## src/rtl/alu_sequencer.sv

```systemverilog
// rtl/alu_sequencer.sv - multicycle issue controller driving a 16-bit ALU
module alu_sequencer (
    input  logic        clk,
    input  logic        rst_n,
    input  logic        instr_valid,
    input  logic [15:0] instr,
    input  logic [15:0] pc,
    output logic        instr_ready,
    output logic [2:0]  rf_ra1,
    output logic [2:0]  rf_ra2,
    input  logic [15:0] rf_rd1,
    input  logic [15:0] rf_rd2,
    output logic [15:0] alu_a,
    output logic [15:0] alu_b,
    output logic [3:0]  alu_ctrl,
    input  logic [15:0] alu_out,
    input  logic        alu_zero,
    output logic        rf_we,
    output logic [2:0]  rf_wa,
    output logic [15:0] rf_wd,
    output logic        br_taken,
    output logic [15:0] br_target,
    output logic        illegal,
    output logic        busy
);

    typedef enum logic [1:0] {
        S_IDLE = 2'd0,
        S_READ = 2'd1,
        S_EXEC = 2'd2,
        S_WB   = 2'd3
    } state_t;

    localparam logic [3:0] ALU_NOP = 4'hF;

    state_t      state;
    state_t      state_next;
    logic [15:0] instr_q;
    logic [15:0] pc_q;

    logic [3:0]  op;
    logic [2:0]  rd;
    logic [2:0]  rs;
    logic [2:0]  rt;
    logic [15:0] imm6_sext;
    logic [15:0] imm12_zext;
    logic        is_branch;

    assign op         = instr_q[15:12];
    assign rd         = instr_q[11:9];
    assign rs         = instr_q[8:6];
    assign rt         = instr_q[5:3];
    assign imm6_sext  = {{10{instr_q[5]}}, instr_q[5:0]};
    assign imm12_zext = {4'h0, instr_q[11:0]};
    assign is_branch  = (op == 4'hB) || (op == 4'hC);

    // State register; reset drops any in-flight instruction.
    always_ff @(posedge clk or negedge rst_n) begin
        if (!rst_n) begin
            state <= S_IDLE;
        end else begin
            state <= state_next;
        end
    end

    // Next-state logic plus handshake and register-file read addresses.
    always_comb begin
        state_next  = state;
        instr_ready = 1'b0;
        busy        = 1'b1;
        rf_ra1      = 3'd0;
        rf_ra2      = 3'd0;
        case (state)
            S_IDLE: begin
                instr_ready = 1'b1;
                busy        = 1'b0;
                if (instr_valid) begin
                    state_next = S_READ;
                end
            end
            S_READ: begin
                // Branches compare rd against rs; everything else reads rs/rt.
                rf_ra1     = is_branch ? rd : rs;
                rf_ra2     = is_branch ? rs : rt;
                state_next = S_EXEC;
            end
            S_EXEC:  state_next = S_WB;
            default: state_next = S_IDLE;
        endcase
    end

    // Datapath: capture instruction, load ALU operands, sample result, pulse strobes.
    always_ff @(posedge clk or negedge rst_n) begin
        if (!rst_n) begin
            instr_q   <= 16'h0;
            pc_q      <= 16'h0;
            alu_a     <= 16'h0;
            alu_b     <= 16'h0;
            alu_ctrl  <= ALU_NOP;
            rf_we     <= 1'b0;
            rf_wa     <= 3'd0;
            rf_wd     <= 16'h0;
            br_taken  <= 1'b0;
            br_target <= 16'h0;
            illegal   <= 1'b0;
        end else begin
            case (state)
                S_IDLE: begin
                    if (instr_valid) begin
                        instr_q <= instr;
                        pc_q    <= pc;
                    end
                end
                S_READ: begin
                    if (op <= 4'h9 || is_branch) begin
                        alu_a    <= rf_rd1;
                        alu_b    <= rf_rd2;
                        alu_ctrl <= op;
                    end else if (op == 4'hA) begin
                        alu_a    <= pc_q;
                        alu_b    <= imm12_zext;
                        alu_ctrl <= 4'hA;
                    end else if (op == 4'hD) begin
                        alu_a    <= rf_rd1;
                        alu_b    <= imm6_sext;
                        alu_ctrl <= 4'h0;
                    end
                end
                S_EXEC: begin
                    // ALU returns to its default op so the next compare starts with zero cleared.
                    alu_a     <= 16'h0;
                    alu_b     <= 16'h0;
                    alu_ctrl  <= ALU_NOP;
                    rf_wa     <= rd;
                    rf_wd     <= alu_out;
                    br_target <= (op == 4'hA) ? alu_out : (pc_q + 16'd1 + imm6_sext);
                    rf_we     <= (op <= 4'h9) || (op == 4'hD);
                    br_taken  <= (op == 4'hA) || (is_branch && alu_zero);
                    illegal   <= (op >= 4'hE);
                end
                default: begin
                    rf_we    <= 1'b0;
                    br_taken <= 1'b0;
                    illegal  <= 1'b0;
                end
            endcase
        end
    end

endmodule

```

## config.mk

```make
export PLATFORM = asap7
export DESIGN_NAME = alu_sequencer
export DESIGN_NICKNAME = d
export VERILOG_FILES = /design/src/rtl/alu_sequencer.sv
export SDC_FILE = /design/constraint.sdc
export NUM_CORES = 1
export LEC_CHECK = 0
export ABC_AREA = 1
export BUFFER_PORTS_ARGS = -buffer_cell BUFx2_ASAP7_75t_R
export CAP_MARGIN = 10
export CORE_ASPECT_RATIO = 0.75
export CORE_MARGIN = 1
export CORE_UTILIZATION = 55
export CORNER = TC
export DETAILED_ROUTE_END_ITERATION = 12
export MAX_ROUTING_LAYER = M5
export PLACE_DENSITY_LB_ADDON = 0.1
export SYNTH_ARGS = -nofsm -noshare
export SYNTH_HDL_FRONTEND = slang
export SYNTH_SLANG_ARGS = --single-unit
```

## constraint.sdc

```tcl
# times in ps, capacitances in fF
create_clock -name clk -period 330 [get_ports clk]
set_input_delay 33 -clock clk [delete_from_list [all_inputs] [get_ports clk]]
set_output_delay 33 -clock clk [all_outputs]
set_load 3 [all_outputs]
```

---- Word level (Yosys, flattened, before mapping) ----
Cells that the tools add are included.
word-level totals
  output and inout bits ................... 82
  input port bits ......................... 84
  word-level logic and storage cells ...... 58
  register bits ........................... 108
operators by class
  equal/unequal tests ..................... 8
  reductions and logical operators ........ 10
  order comparisons ....................... 2
  multiplexer cells ....................... 24
  add/sub/neg operators ................... 2
operators with widths
  cell                                                                    number
  16-bit 2-to-1 mux                                                       7
  16-bit one-hot mux with 2 select lines                                  2
  16-bit by 1-bit adder with 16-bit output (second input constant)        1
  16-bit adder                                                            1
  4-bit equality test (second input constant)                             4
  3-bit 2-to-1 mux                                                        4
  4-bit 2-to-1 mux                                                        3
  4-bit one-hot mux with 2 select lines                                   1
  1-bit one-hot mux with 2 select lines                                   3
  2-bit one-hot mux with 3 select lines                                   1
  4-bit >= comparator (second input constant)                             1
  4-bit less-or-equal comparator (second input constant)                  1
  1-bit logical OR                                                        4
  4-bit inequality test (second input constant)                           1
  2-bit AND reduction                                                     2
  2-bit by 1-bit equality test with 1-bit output (second input constant)  1
  2-bit equality test (second input constant)                             1
  2-bit zero test                                                         1
  1-bit 2-to-1 mux                                                        2
  2-bit 2-to-1 mux                                                        1
  2-bit inequality test (second input constant)                           1
  2-bit nonzero test                                                      1
  2-bit OR reduction                                                      1
  1-bit logical AND                                                       1

---- Logic depth before layout (Yosys ltp) ----
Gate-level depths: netlist of run 1.
  depth in word-level cells ............... 5
  mapped depth ............................ 11
  gate-level depth less buffers ........... 10

---- Worst setup path after synthesis of run 1 ----
Ideal clock, no wire load.
  path type ............................... register -> register
  from .................................... register instr_q[12]
  to ...................................... register alu_a[0]
  setup slack ............................. 27.9 ps
  arrival time ............................ 283.2 ps
  required time ........................... 311.1 ps
  path buffers ............................ 1
  cell stages (with the launch flop) ...... 8
  library setup time ...................... 18.9 ps
  period minus slack after synthesis ...... 302.1 ps
  cells stage by stage .................... DFFASRHQNx1 > OAI21x1 > AND2x4 > INVx5 > OR3x2 > NAND2x2 > BUFx6f > AO22x2
between the ends
  longest elaborated chain between the ends .. 5
  elaborated cells on any way between the ends .. 12
  those cells by class .................... 1 x order compare; 5 x eq/ne; 3 x mux; 3 x reduce/logical
ends and longest elaborated chain
  item                                                                                    RTL line  source
  from (decl)                                                                             38        logic [15:0] instr_q;
  from (signal assigned)                                                                  110       instr_q <= instr;
  parallel branches: the longest is 5 deep, another holds 4-bit less-or-equal comparator  --
  to (signal assigned)                                                                    116       alu_a <= rf_rd1;
  to (signal assigned)                                                                    120       alu_a <= pc_q;
  to (signal assigned)                                                                    124       alu_a <= rf_rd1;
  to (decl)                                                                               13        output logic [15:0] alu_a,
Parallel ways; which one is timed is not known.
A chain may end at the register's enable or synchronous reset.

---- Worst setup path after layout of run 1 ----
  from .................................... register instr_q[12]
  to ...................................... output rf_ra2[1]
between the ends
  longest elaborated chain between the ends .. 4
  elaborated cells on any way between the ends .. 5
  those cells by class .................... 2 x eq/ne; 2 x mux; 1 x reduce/logical
ends and longest elaborated chain
  item                  RTL line  source
  4-bit equality test   55        assign is_branch = (op == 4'hB) || (op == 4'hC);
  1-bit logical OR (*)  55
  3-bit 2-to-1 mux (*)  84        rf_ra2 = is_branch ? rs : rt;
  3-bit 2-to-1 mux (*)  73        case (state)
  to (decl)             10        output logic [2:0] rf_ra2,
Mark *: on every way between the ends. The rest lies on a longest branch, timed or not.

==> metrics.md, run 1 <==
| Metric | Value |
|---|---|
| Synth Flop Type | DFFASRHQNx1 |
| Avg Inst Size Synth | approximately 0.13 sq um |
| Flops & latches, synth | about 110 |
| FMAX | ~2800 MHz |
| M4 Track Usage GR | under 10% |
| Power Total | around 3.2 mW |
| Grt M2 use | 33.0% |
| DR iter-0 viols | between 150 and 200 |
| Final period utilization | 107% |
| Vias | roughly 8200 |
| RR Startpoint | instr_q[13] |
| Post-Layout Cell Count | between 1000 and 1500 |
| Slew Limit Fails | 0 |
| Leakage | approximately 91 nW |
| Setup TNS | -119 ps |
| CP max FO | 6 |
| Die footprint | between 200 and 250 sq um |
| Synth unique cells | 38 |
| Hold path depth | 3 |
| Placed cell areas | roughly 120 sq um |
| Clock buffer depth | 2 |
| # nets final | about 1200 |
| R2r worst-path depth | 12 |
| Kind of critical path | reg2out |
| Clock root buffer | BUFx4 |
| Worst-path clk slew | between 30 and 40 ps |
| GRT Residual Overflow | 0 |
| CTS H-tree lvls | 3 |
| Count of warnings emitted by yosys | 1 |
| Vias in the first global route | ~7200 |
| M4 WL | between 300 and 400 um |
| Total CTS buffers | 9 |
| Final setup margin | -21.9 ps |
| GPL Wtd Cong | roughly 0.7 |
| Gr busiest metal | M2 |
| WL/cell | about 2.0 um |
| Die H | 13.6 um |
| CP endpoint kind | output port |
| ANT cells | 0 |
| Grt M3 use | a little under a quarter |
| Slew @ Worst Pin | about 220 ps |
| CP Launch Type | flip-flop |
| WL M2 | around 960 um |
| Clock Latency Late Sink | 70 ps |
| Hold Path Class | in2reg |
| Max-cap check violation count | 0 |
| Core ar. | approximately 170 sq um |
| Final hold vios | 0 |
| Async set-reset flop share out of synthesis | 100% |
| Finished Cell Area | 130 sq um |
| Wire length on M3 | approximately 1100 um |
| RSZ-0062 raised after global routing | yes |
| CTS tree | built |
| Worst Path Required | just under 300 ps |
| Largest net degree at the start of global routing | 55 |
| Power per cell area | approximately 25000 nW/um^2 |
| Run status | finished with violations |
| Failing checks | negative setup slack |
| First-pass GRT wire length | roughly 3800 um |
| Min cycle time layout | 352 ps |
| Share of layout cells above drive strength 1 | 39.9% |
| IO Count | about 170 |
| Final Skew | 6.04 ps |
| Post-Route WL | ~2500 um |
| Peak supply drop | between 10 and 15 mV |
| Final setup viols | 6 |
| DRC viols | 0 |
| Final core occ | 74.3% |
| CP startpoint | instr_q[12] |
| Clock Sinks | around 110 |
| CP Capture Point | rf_ra2[1] |
| Reg2Reg Capture Point | alu_a[0] |
| Place WS | about 12 ps |
| DIE WIDTH | 17.4 um |
| Overall Global Routing Usage | 16.5% |
| Synth Cell Area | 98.4 sq um |
| Hold WS | between 3 and 4 ps |
| Reg2Reg Setup Slack | about 0.36 ps |
| Row cnt | 42 |
| Placed Cells | 1089 |
| Drt via density | ~6.6 |
| Synthesis-to-finish area growth | 31.7% |
| Router iterations before antenna repair | 4 |
| Dpl hpwl | around 1900 um |
| Post-Synthesis Cells | 743 |
| Antenna-violating nets left | 0 |
| Slew Limit Headroom | between 20% and 30% |
| Register area share after synthesis | between 40% and 50% |
| Critical Path AT | approximately 320 ps |
| IO Port Bufs | roughly 170 |
| Starting Density | 56.4% |
| Fillers | between 800 and 900 |
## state kept, by name, indices dropped and copies added, names as in the netlist
name / count
illegal: 1
rf_wd: 16
alu_ctrl: 4
br_taken: 1
rf_wa: 3
rf_we: 1
alu_a: 16
pc_q: 16
br_target: 16
instr_q: 16
alu_b: 16
state: 2
## synthesized netlist by cell type (3+ instances only)
master	instances	area share [%]
AND2x2	14	1.2
AND3x1	30	2.7
AO21x1	103	9.2
AO21x2	3	0.31
AO22x1	9	1.2
AO22x2	15	2.2
AOI21x1	22	2.6
AOI22x1	4	0.59
BUFx2	30	2.2
BUFx3	3	0.27
BUFx6f	6	0.89
DFFASRHQNx1	108	42
INVx1	127	5.6
NAND2x1	46	4.1
NAND3x1	7	1.1
NOR2x1	82	7.3
OA211x2	6	0.71
OA21x2	32	3.3
OAI21x1	45	5.3
OAI22x1	4	0.59
XNOR2x2	12	2.0
XOR2x2	14	2.3
## repair_timing
item | 4_1_cts | 5_1_grt
gates resized for setup | 16 | 10
cloned | 0 | 3
setup endpoints to repair | 6 | 28
pin swaps | 2 | 2
hold endpoints to repair | 119 | 10
hold buffers | 101 | 8
setup buffers | 11 | 11
## cell type report
class / instances / area, sq um / share of cell area [%]
Tie cell: 108 / 4.72 / 3.64
Tap cell: 84 / 2.45 / 1.89
Multi-Input combinational cell: 462 / 47.9 / 36.9
Inverter: 131 / 5.93 / 4.58
Clock buffer: 10 / 1.12 / 0.866
Clock inverter: 5 / 0.539 / 0.416
Sequential cell: 108 / 40.9 / 31.6
Timing Repair Buffer: 330 / 26.1 / 20.1
## worst min path at each step
stage,startpoint,to,slack [ps]
floorplan,rst_n,alu_ctrl[0],6
global placement,alu_b[8],alu_b[8],57
detailed placement,alu_b[9],alu_b[9],57
CTS,instr_valid,state[0],0.8
global route,rf_rd1[11],alu_a[11],0.8
finish,rf_rd1[12],alu_a[12],3
## power by group
part | leakage [nW] | switching [mW] | internal [mW]
clock network | 2.07 | 0.137 | 0.0723
logic | 70.8 | 1.24 | 0.996
registers | 18.4 | 0.140 | 0.648
## critical path, stage by stage (launching register included)
cell	delay, ps
DFFASRHQNx1	84
NAND2x2	20
OAI21x1	15
BUFx3	24
INVx3	10
NAND2x2	11
INVx2	15
OA21x2	25
OA21x2	21
BUFx2	23
## cells in the final DEF (no fill, tap or decap), types with 6 or more instances in the layout
| cell type | synthesis | layout |
|---|---|---|
| XOR2x2 | 14 | 14 |
| AO22x1 | 9 | 9 |
| INVx1 | 127 | 124 |
| AND3x1 | 30 | 30 |
| OA211x2 | 6 | 6 |
| NAND3x1 | 7 | 7 |
| AO22x2 | 15 | 15 |
| BUFx4 | 0 | 9 |
| BUFx3 | 3 | 44 |
| OA21x2 | 32 | 32 |
| BUFx2 | 30 | 269 |
| NOR2x1 | 82 | 81 |
| XNOR2x2 | 12 | 12 |
| AO21x1 | 103 | 102 |
| DFFASRHQNx1 | 108 | 108 |
| AOI21x1 | 22 | 22 |
| BUFx6f | 6 | 16 |
| TIEHIx1 | 1 | 108 |
| AND2x2 | 14 | 14 |
| NAND2x1 | 46 | 45 |
| OAI21x1 | 45 | 45 |
## kinds of logic after synthesis
group,after synthesis,synth area share (%)
other,1,0.0444
AND/OR/NAND/NOR,189,17.6
AO/OA/AOI/OAI,244,26.2
XOR/XNOR,26,4.24
adder cells (fa/ha/maj),2,0.341
buffers and inverters,173,9.98
flip-flops,108,41.6
## routing by layer
metal  up-vias  share of wire, %
M3         665                44
M1        3088                 -
M5           0               3.4
M6           0                 0
M7           -                 0
M2        4331                39
M4         101                14
No activity file was read; power rests on OpenSTA's default activity.
==> run 2: changes to the inputs <==
--- a/config.mk
+++ b/config.mk
@@ -15,6 +15,7 @@
 export DETAILED_ROUTE_END_ITERATION = 12
 export MAX_ROUTING_LAYER = M5
 export PLACE_DENSITY_LB_ADDON = 0.1
+export SKIP_CTS_REPAIR_TIMING = 1
 export SYNTH_ARGS = -nofsm -noshare
 export SYNTH_HDL_FRONTEND = slang
 export SYNTH_SLANG_ARGS = --single-unit
==> constraint.sdc (replaced) <==
# times in ps, capacitances in fF
create_clock -name clk -period 330 [get_ports clk]
set_input_delay 33 -clock clk [delete_from_list [all_inputs] [get_ports clk]]
set_output_delay 33 -clock clk [all_outputs]
set_load 1 [all_outputs]
==> run 2 against run 1 <==
Against the previous run:
- the flow still finishes with violations (negative setup slack)
- global-route usage fell by 1.2 points
- via count decreased by 0.83%
- non-clock buffer count down 8
- clock power increased by 7%
- sequential cell count unchanged
- core utilization is 0.44 points lower
- critical path type unchanged
- largest power group unchanged
==> metrics.md, run 2 (synthesis gave the netlist of run 1 again) <==
| Metric | Value |
|---|---|
| Core ar. | 175 sq um |
| DRC viols | 0 |
| Switching Share | 45.8% |
| Run status | finished with violations |
| WL/cell | 2.00 um |
| CTS H-tree lvls | 3 |
| Fillers | 921 |
| IO Count | about 170 |
| Synthesis-to-finish area growth | 30.9% |
| # nets final | 1227 |
| Router iterations before antenna repair | 4 |
| Final Skew | 5.73 ps |
| Post-Route WL | ~2500 um |
| IO Port Bufs | approximately 170 |
| Clock buffer depth | 2 |
| Final setup viols | 6 |
| Row cnt | 42 |
| FMAX | about 2800 MHz |
| CTS tree | built |
| Clock share of power | between 7 and 8% |
| CP Launch Type | flip-flop |
| Power Total | roughly 3.1 mW |
| Clock root buffer | BUFx4 |
| GPL Wtd Cong | about 0.7 |
| Switching pwr | between 1 and 1.5 mW |
| Starting Density | between 50% and 60% |
| ANT cells | 0 |
| First-pass GRT wire length | 3470 um |
| Critical Path AT | 328 ps |
| CP max FO | 7 |
| Hold Path Class | in2reg |
| Reg2Reg Setup Slack | about 4.8 ps |
| Clock Latency Late Sink | slightly above 70 ps |
| Sequential Power Share | between 20% and 30% |
| RSZ-0062 raised after global routing | yes |
| Leakage | between 80 and 90 nW |
| Power per cell area | approximately 24000 nW/um^2 |
| CP endpoint kind | output port |
| Logic gate share of total power | around 67% |
| Hold WS | 9.44 ps |
| DIE WIDTH | 17.4 um |
| Die footprint | roughly 240 sq um |
| Slew Limit Headroom | between 40% and 50% |
| Worst-path clk slew | between 30 and 40 ps |
| Placed Cells | around 1100 |
| Vias | between 8000 and 9000 |
| Share of layout cells above drive strength 1 | between 30% and 40% |
| Commonest non-fill, non-tap cells in the layout | BUFx2 (270), INVx1 (123), DFFASRHQNx1 (108), TIEHIx1 (108), AO21x1 (103) |
| Failing checks | negative setup slack |
| Final period utilization | 109% |
| Max-cap check violation count | 0 |
| Post-Layout Cell Count | roughly 1200 |
| DR iter-0 viols | 127 |
| Final hold vios | 0 |
| Overall Global Routing Usage | ~15% |
| Most common cell after layout, fill and taps aside | BUFx2 |
| Slew @ Worst Pin | around 180 ps |
| Slew Limit Fails | 0 |
| Total CTS buffers | 9 |
| Dpl hpwl | approximately 1900 um |
| Final setup margin | -31.1 ps |
| GRT Residual Overflow | 0 |
| Peak supply drop | roughly 11 mV |
| Largest net degree at the start of global routing | roughly 50 |
| Internal power | roughly 1.7 mW |
| Vias in the first global route | around 6500 |
| Antenna-violating nets left | 0 |
| Min cycle time layout | approximately 360 ps |
| Die H | 13.6 um |
| Clock Sinks | between 100 and 150 |
| Kind of critical path | reg2out |
| Drt via density | about 6.6 |
| Worst Path Required | just under 300 ps |
-- run 2: cell types whose count changed in the layout (fill, tap and decap cells not counted), moves of 2 or more --
cell     change
INVx3        -2
INVx2        +3
NAND2x2      -2
BUFx6f       -9
NAND2x1      +2
-- run 2: final cells by class --
type,count,area [sq um],area share [%]
clock buffer,10,1.09,0.848
clock inverter,6,1.36,1.05
inverter,131,5.92,4.59
multi-input combinational,462,47.8,37.1
sequential,108,40.9,31.8
tap,84,2.45,1.90
tie,108,4.72,3.67
timing repair buffer,322,24.6,19.1
-- run 2: final timing paths --
path / from / endpoint / cells past startpoint
setup / recovery: instr_q[13] / rf_ra2[0] / 8
hold / removal: pc[11] / pc_q[11] / 4
hold reg to reg: alu_b[9] / alu_b[9] / 1
min in group asynchronous: rst_n / br_target[14] / 3
setup reg to reg: instr_q[12] / alu_ctrl[1] / 9
max in group asynchronous: rst_n / alu_a[0] / 4
-- run 2: worst max-delay path, stage by stage, from the launching register on --
cell         delay [ps]
DFFASRHQNx1          76
BUFx3                29
NOR2x2               13
AO21x1               28
NAND2x1              19
BUFx3                27
NAND2x1               9
OA211x2              36
BUFx3                19
-- run 2: routing by layer --
metal  vias up  GRT usage [%]  wire [um]
M6           0              -          0
M3         641           19.2       1070
M4         103           3.58        324
M2        4300           32.6        983
M5           0           2.94         86
M7           -              -          0
M1        3073              -          -
-- run 2: power by group through the flow --
| stage | Combinational (mW) | Clock, mW | Sequential [mW] |
|---|---|---|---|
| 2_1_floorplan | 1.63 | 0 | 0.777 |
| 3_3_place_gp | 1.93 | 0 | 0.802 |
| 3_5_place_dp | 1.94 | 0 | 0.805 |
| 4_1_cts | 1.95 | 0.225 | 0.792 |
| 5_1_grt | 2.13 | 0.236 | 0.802 |
| 6_report | 2.04 | 0.223 | 0.792 |
-- run 2: per-stage QoR --
step | TNS, ps | util [%] | instance area (sq um) | setup WS, ps
after floorplan | 0 | - | 103 | 28.0
after global placement | 0 | 66.9 | 117 | 11.0
after detailed placement | 0 | 66.9 | 117 | 6.79
after CTS | -300 | 68.3 | 119 | -53.0
after global routing | -228 | 73.9 | 129 | -43.2
final | -151 | 73.9 | 129 | -31.1
==> run 3: changes to the inputs <==
--- a/config.mk
+++ b/config.mk
@@ -15,7 +15,9 @@
 export DETAILED_ROUTE_END_ITERATION = 12
 export MAX_ROUTING_LAYER = M5
 export PLACE_DENSITY_LB_ADDON = 0.1
+export SETUP_SLACK_MARGIN = 40.0
 export SKIP_CTS_REPAIR_TIMING = 1
 export SYNTH_ARGS = -nofsm -noshare
 export SYNTH_HDL_FRONTEND = slang
 export SYNTH_SLANG_ARGS = --single-unit
+export TNS_END_PERCENT = 5
==> constraint.sdc (replaced) <==
# times in ps, capacitances in fF
create_clock -name clk -period 330 [get_ports clk]
set_input_delay 16.5 -clock clk [delete_from_list [all_inputs] [get_ports clk]]
set_output_delay 16.5 -clock clk [all_outputs]
set_load 1 [all_outputs]
==> run 3 against run 2 <==
Against the previous run:
- the flow still finishes with violations (negative setup slack)
- core utilization is 3.0 points higher
- fmax rose by 2.9%
- sequential power is 1% higher
- combinational power increased by 3%
- count of clock-buffer cells in the layout shrank 1
- setup slack better by 10 ps
- clock power decreased by 4%
- largest cell class unchanged
- highest routed layer unchanged
- first-iteration DRC count up 36%
- sequential share of layout area is 1.3 points lower
- register-to-register slack worse by 9 ps
==> metrics.md, run 3 (synthesis gave the netlist of run 1 again) <==
| Metric | Value |
|---|---|
| Run status | finished with violations |
| Failing checks | negative setup slack |
| GRT Residual Overflow | 0 |
| RSZ-0062 raised after global routing | yes |
| CTS tree | built |
| Antenna-violating nets left | 0 |
| Clock root buffer | BUFx4 |
| WL M2 | roughly 960 um |
| Power per cell area | between 20000 and 25000 nW/um^2 |
| DIE WIDTH | 17.4 um |
| Final setup viols | 31 |
| Core ar. | 175 sq um |
| Slew @ Worst Pin | roughly 210 ps |
| CP startpoint | instr_q[15] |
| Cell mode on critical path | BUFx3 |
| CP peak stage delay | 76 ps |
| Starting Density | a little under three fifths |
| RR Startpoint | instr_q[13] |
| Hold WS | 2.05 ps |
| CP Capture Point | rf_ra2[0] |
| WL/cell | 1.98 um |
| Clock Sinks | approximately 110 |
| Clock buffer depth | 2 |
| DR iter-0 viols | around 170 |
| GPL Wtd Cong | approximately 0.69 |
| Drt via density | 6.64 |
| Finished Cell Area | 134 sq um |
| IO Count | roughly 170 |
| # nets final | about 1300 |
| Kind of critical path | reg2out |
| Largest net degree at the start of global routing | 53 |
| Clock Latency Late Sink | a little over 70 ps |
| Critical Path AT | approximately 330 ps |
| ANT cells | 0 |
| Power Total | 3.13 mW |
| CTS H-tree lvls | 3 |
| DRC viols | 0 |
| Die H | about 14 um |
| M4 WL | 360 um |
| Hold Path Origin | rf_rd1[13] |
| Router iterations before antenna repair | 4 |
| Area of the multi-input gates | between 40 and 50 sq um |
| Slew Limit Fails | 0 |
| Fillers | between 800 and 900 |
| Final hold vios | 0 |
| Worst path slowest cell | DFFASRHQNx1 |
| Worst Path Required | 314 ps |
| Min cycle time layout | between 300 and 400 ps |
| Leakage | 93.8 nW |
| Share of layout cells above drive strength 1 | between 40% and 50% |
| IO Port Bufs | approximately 170 |
| CP Depth | 8 |
| Final setup margin | -20.8 ps |
| CP max FO | 7 |
| Final Skew | around 6.3 ps |
| Total CTS buffers | 9 |
| Critical Path, Cell by Cell | INVx1 -> BUFx3 -> AO21x1 -> NAND2x1 -> BUFx3 -> NAND2x1 -> OA211x2 -> BUFx3 |
| Placed cell areas | 116 sq um |
| Wire length on M3 | about 1200 um |
| Cell family with most CP delay | buffers and inverters |
| Register area | ~41 sq um |
| First-pass GRT wire length | between 3000 and 4000 um |
| Most common cell after layout, fill and taps aside | BUFx2 |
| Post-Route WL | 2580 um |
| Die footprint | roughly 240 sq um |
| Overall Global Routing Usage | approximately 15% |
| Slew Limit Headroom | 33.6% |
| Vias in the first global route | between 6000 and 7000 |
| Bufs and invs on worst path | 4 |
| Dpl hpwl | between 1500 and 2000 um |
| R2r worst-path depth | 9 |
| Reg2Reg Setup Slack | -4 ps |
| Vias | roughly 8600 |
| Max-cap check violation count | 0 |
| Peak supply drop | roughly 11 mV |
| Hold Path Class | in2reg |
| Commonest non-fill, non-tap cells in the layout | BUFx2 (350), INVx1 (124), DFFASRHQNx1 (108), TIEHIx1 (108), AO21x1 (103) |
| Worst-path clk slew | 36 ps |
| FMAX | 2850 MHz |
| Final period utilization | 106% |
| Reg2Reg Capture Point | alu_a[11] |
| Row cnt | 42 |
| CP Launch Type | flip-flop |
| Synthesis-to-finish area growth | 36.3% |
| CP endpoint kind | output port |
## run 3: cell types whose count changed in the layout (fill, tap and decap cells not counted), moves of 3 or more
cell / change
BUFx6f: -3
NAND2x1: -4
NAND2x2: +3
BUFx2: +80
BUFx3: -12
## run 3: where the power goes
group | switching [mW] | internal, mW
logic | 1.13 | 0.982
registers | 0.152 | 0.648
clock network | 0.150 | 0.0657
## run 3: how the worst min path moves through the flow
stage	to	slack, ps	cells after the start
after global placement	pc_q[9]	40	1
after global routing	alu_a[12]	0.6	4
final	alu_a[13]	2	4
after CTS	pc_q[14]	-43	2
after floorplan	alu_ctrl[0]	-10	0
after detailed placement	pc_q[9]	40	1
## run 3: cell type report
class	instances	share of cell area [%]
clock buffers	9	0.684
clock inverters	7	1.04
flip-flops and latches	108	30.5
tie cells	108	3.52
well taps	84	1.83
repair buffers	392	22.3
multi-input cells	461	35.7
inverters	131	4.41
## run 3: tightest hold or removal path, delay by kind of cell
family / cells / cell delay (ps)
AO/OA/AOI/OAI: 2 / 44
buffers and inverters: 2 / 34
## run 3: per-layer routing
layer,global-route usage [%],part of all wire (%)
M2,32.2,37
M3,19.8,45
M4,3.58,14
M5,2.84,3.6
M6,-,0
M7,-,0
## run 3: per-stage QoR
stage	setup TNS (ps)	std cells	utilization, %	worst slack (ps)
floorplan	0	850	-	33.7
global placement	0	1085	66.7	6.65
detailed placement	0	1085	66.7	1.10
CTS	-272	1101	68.0	-27.8
global route	-398	1300	76.9	-29.8
finish	-143	1300	76.9	-20.8
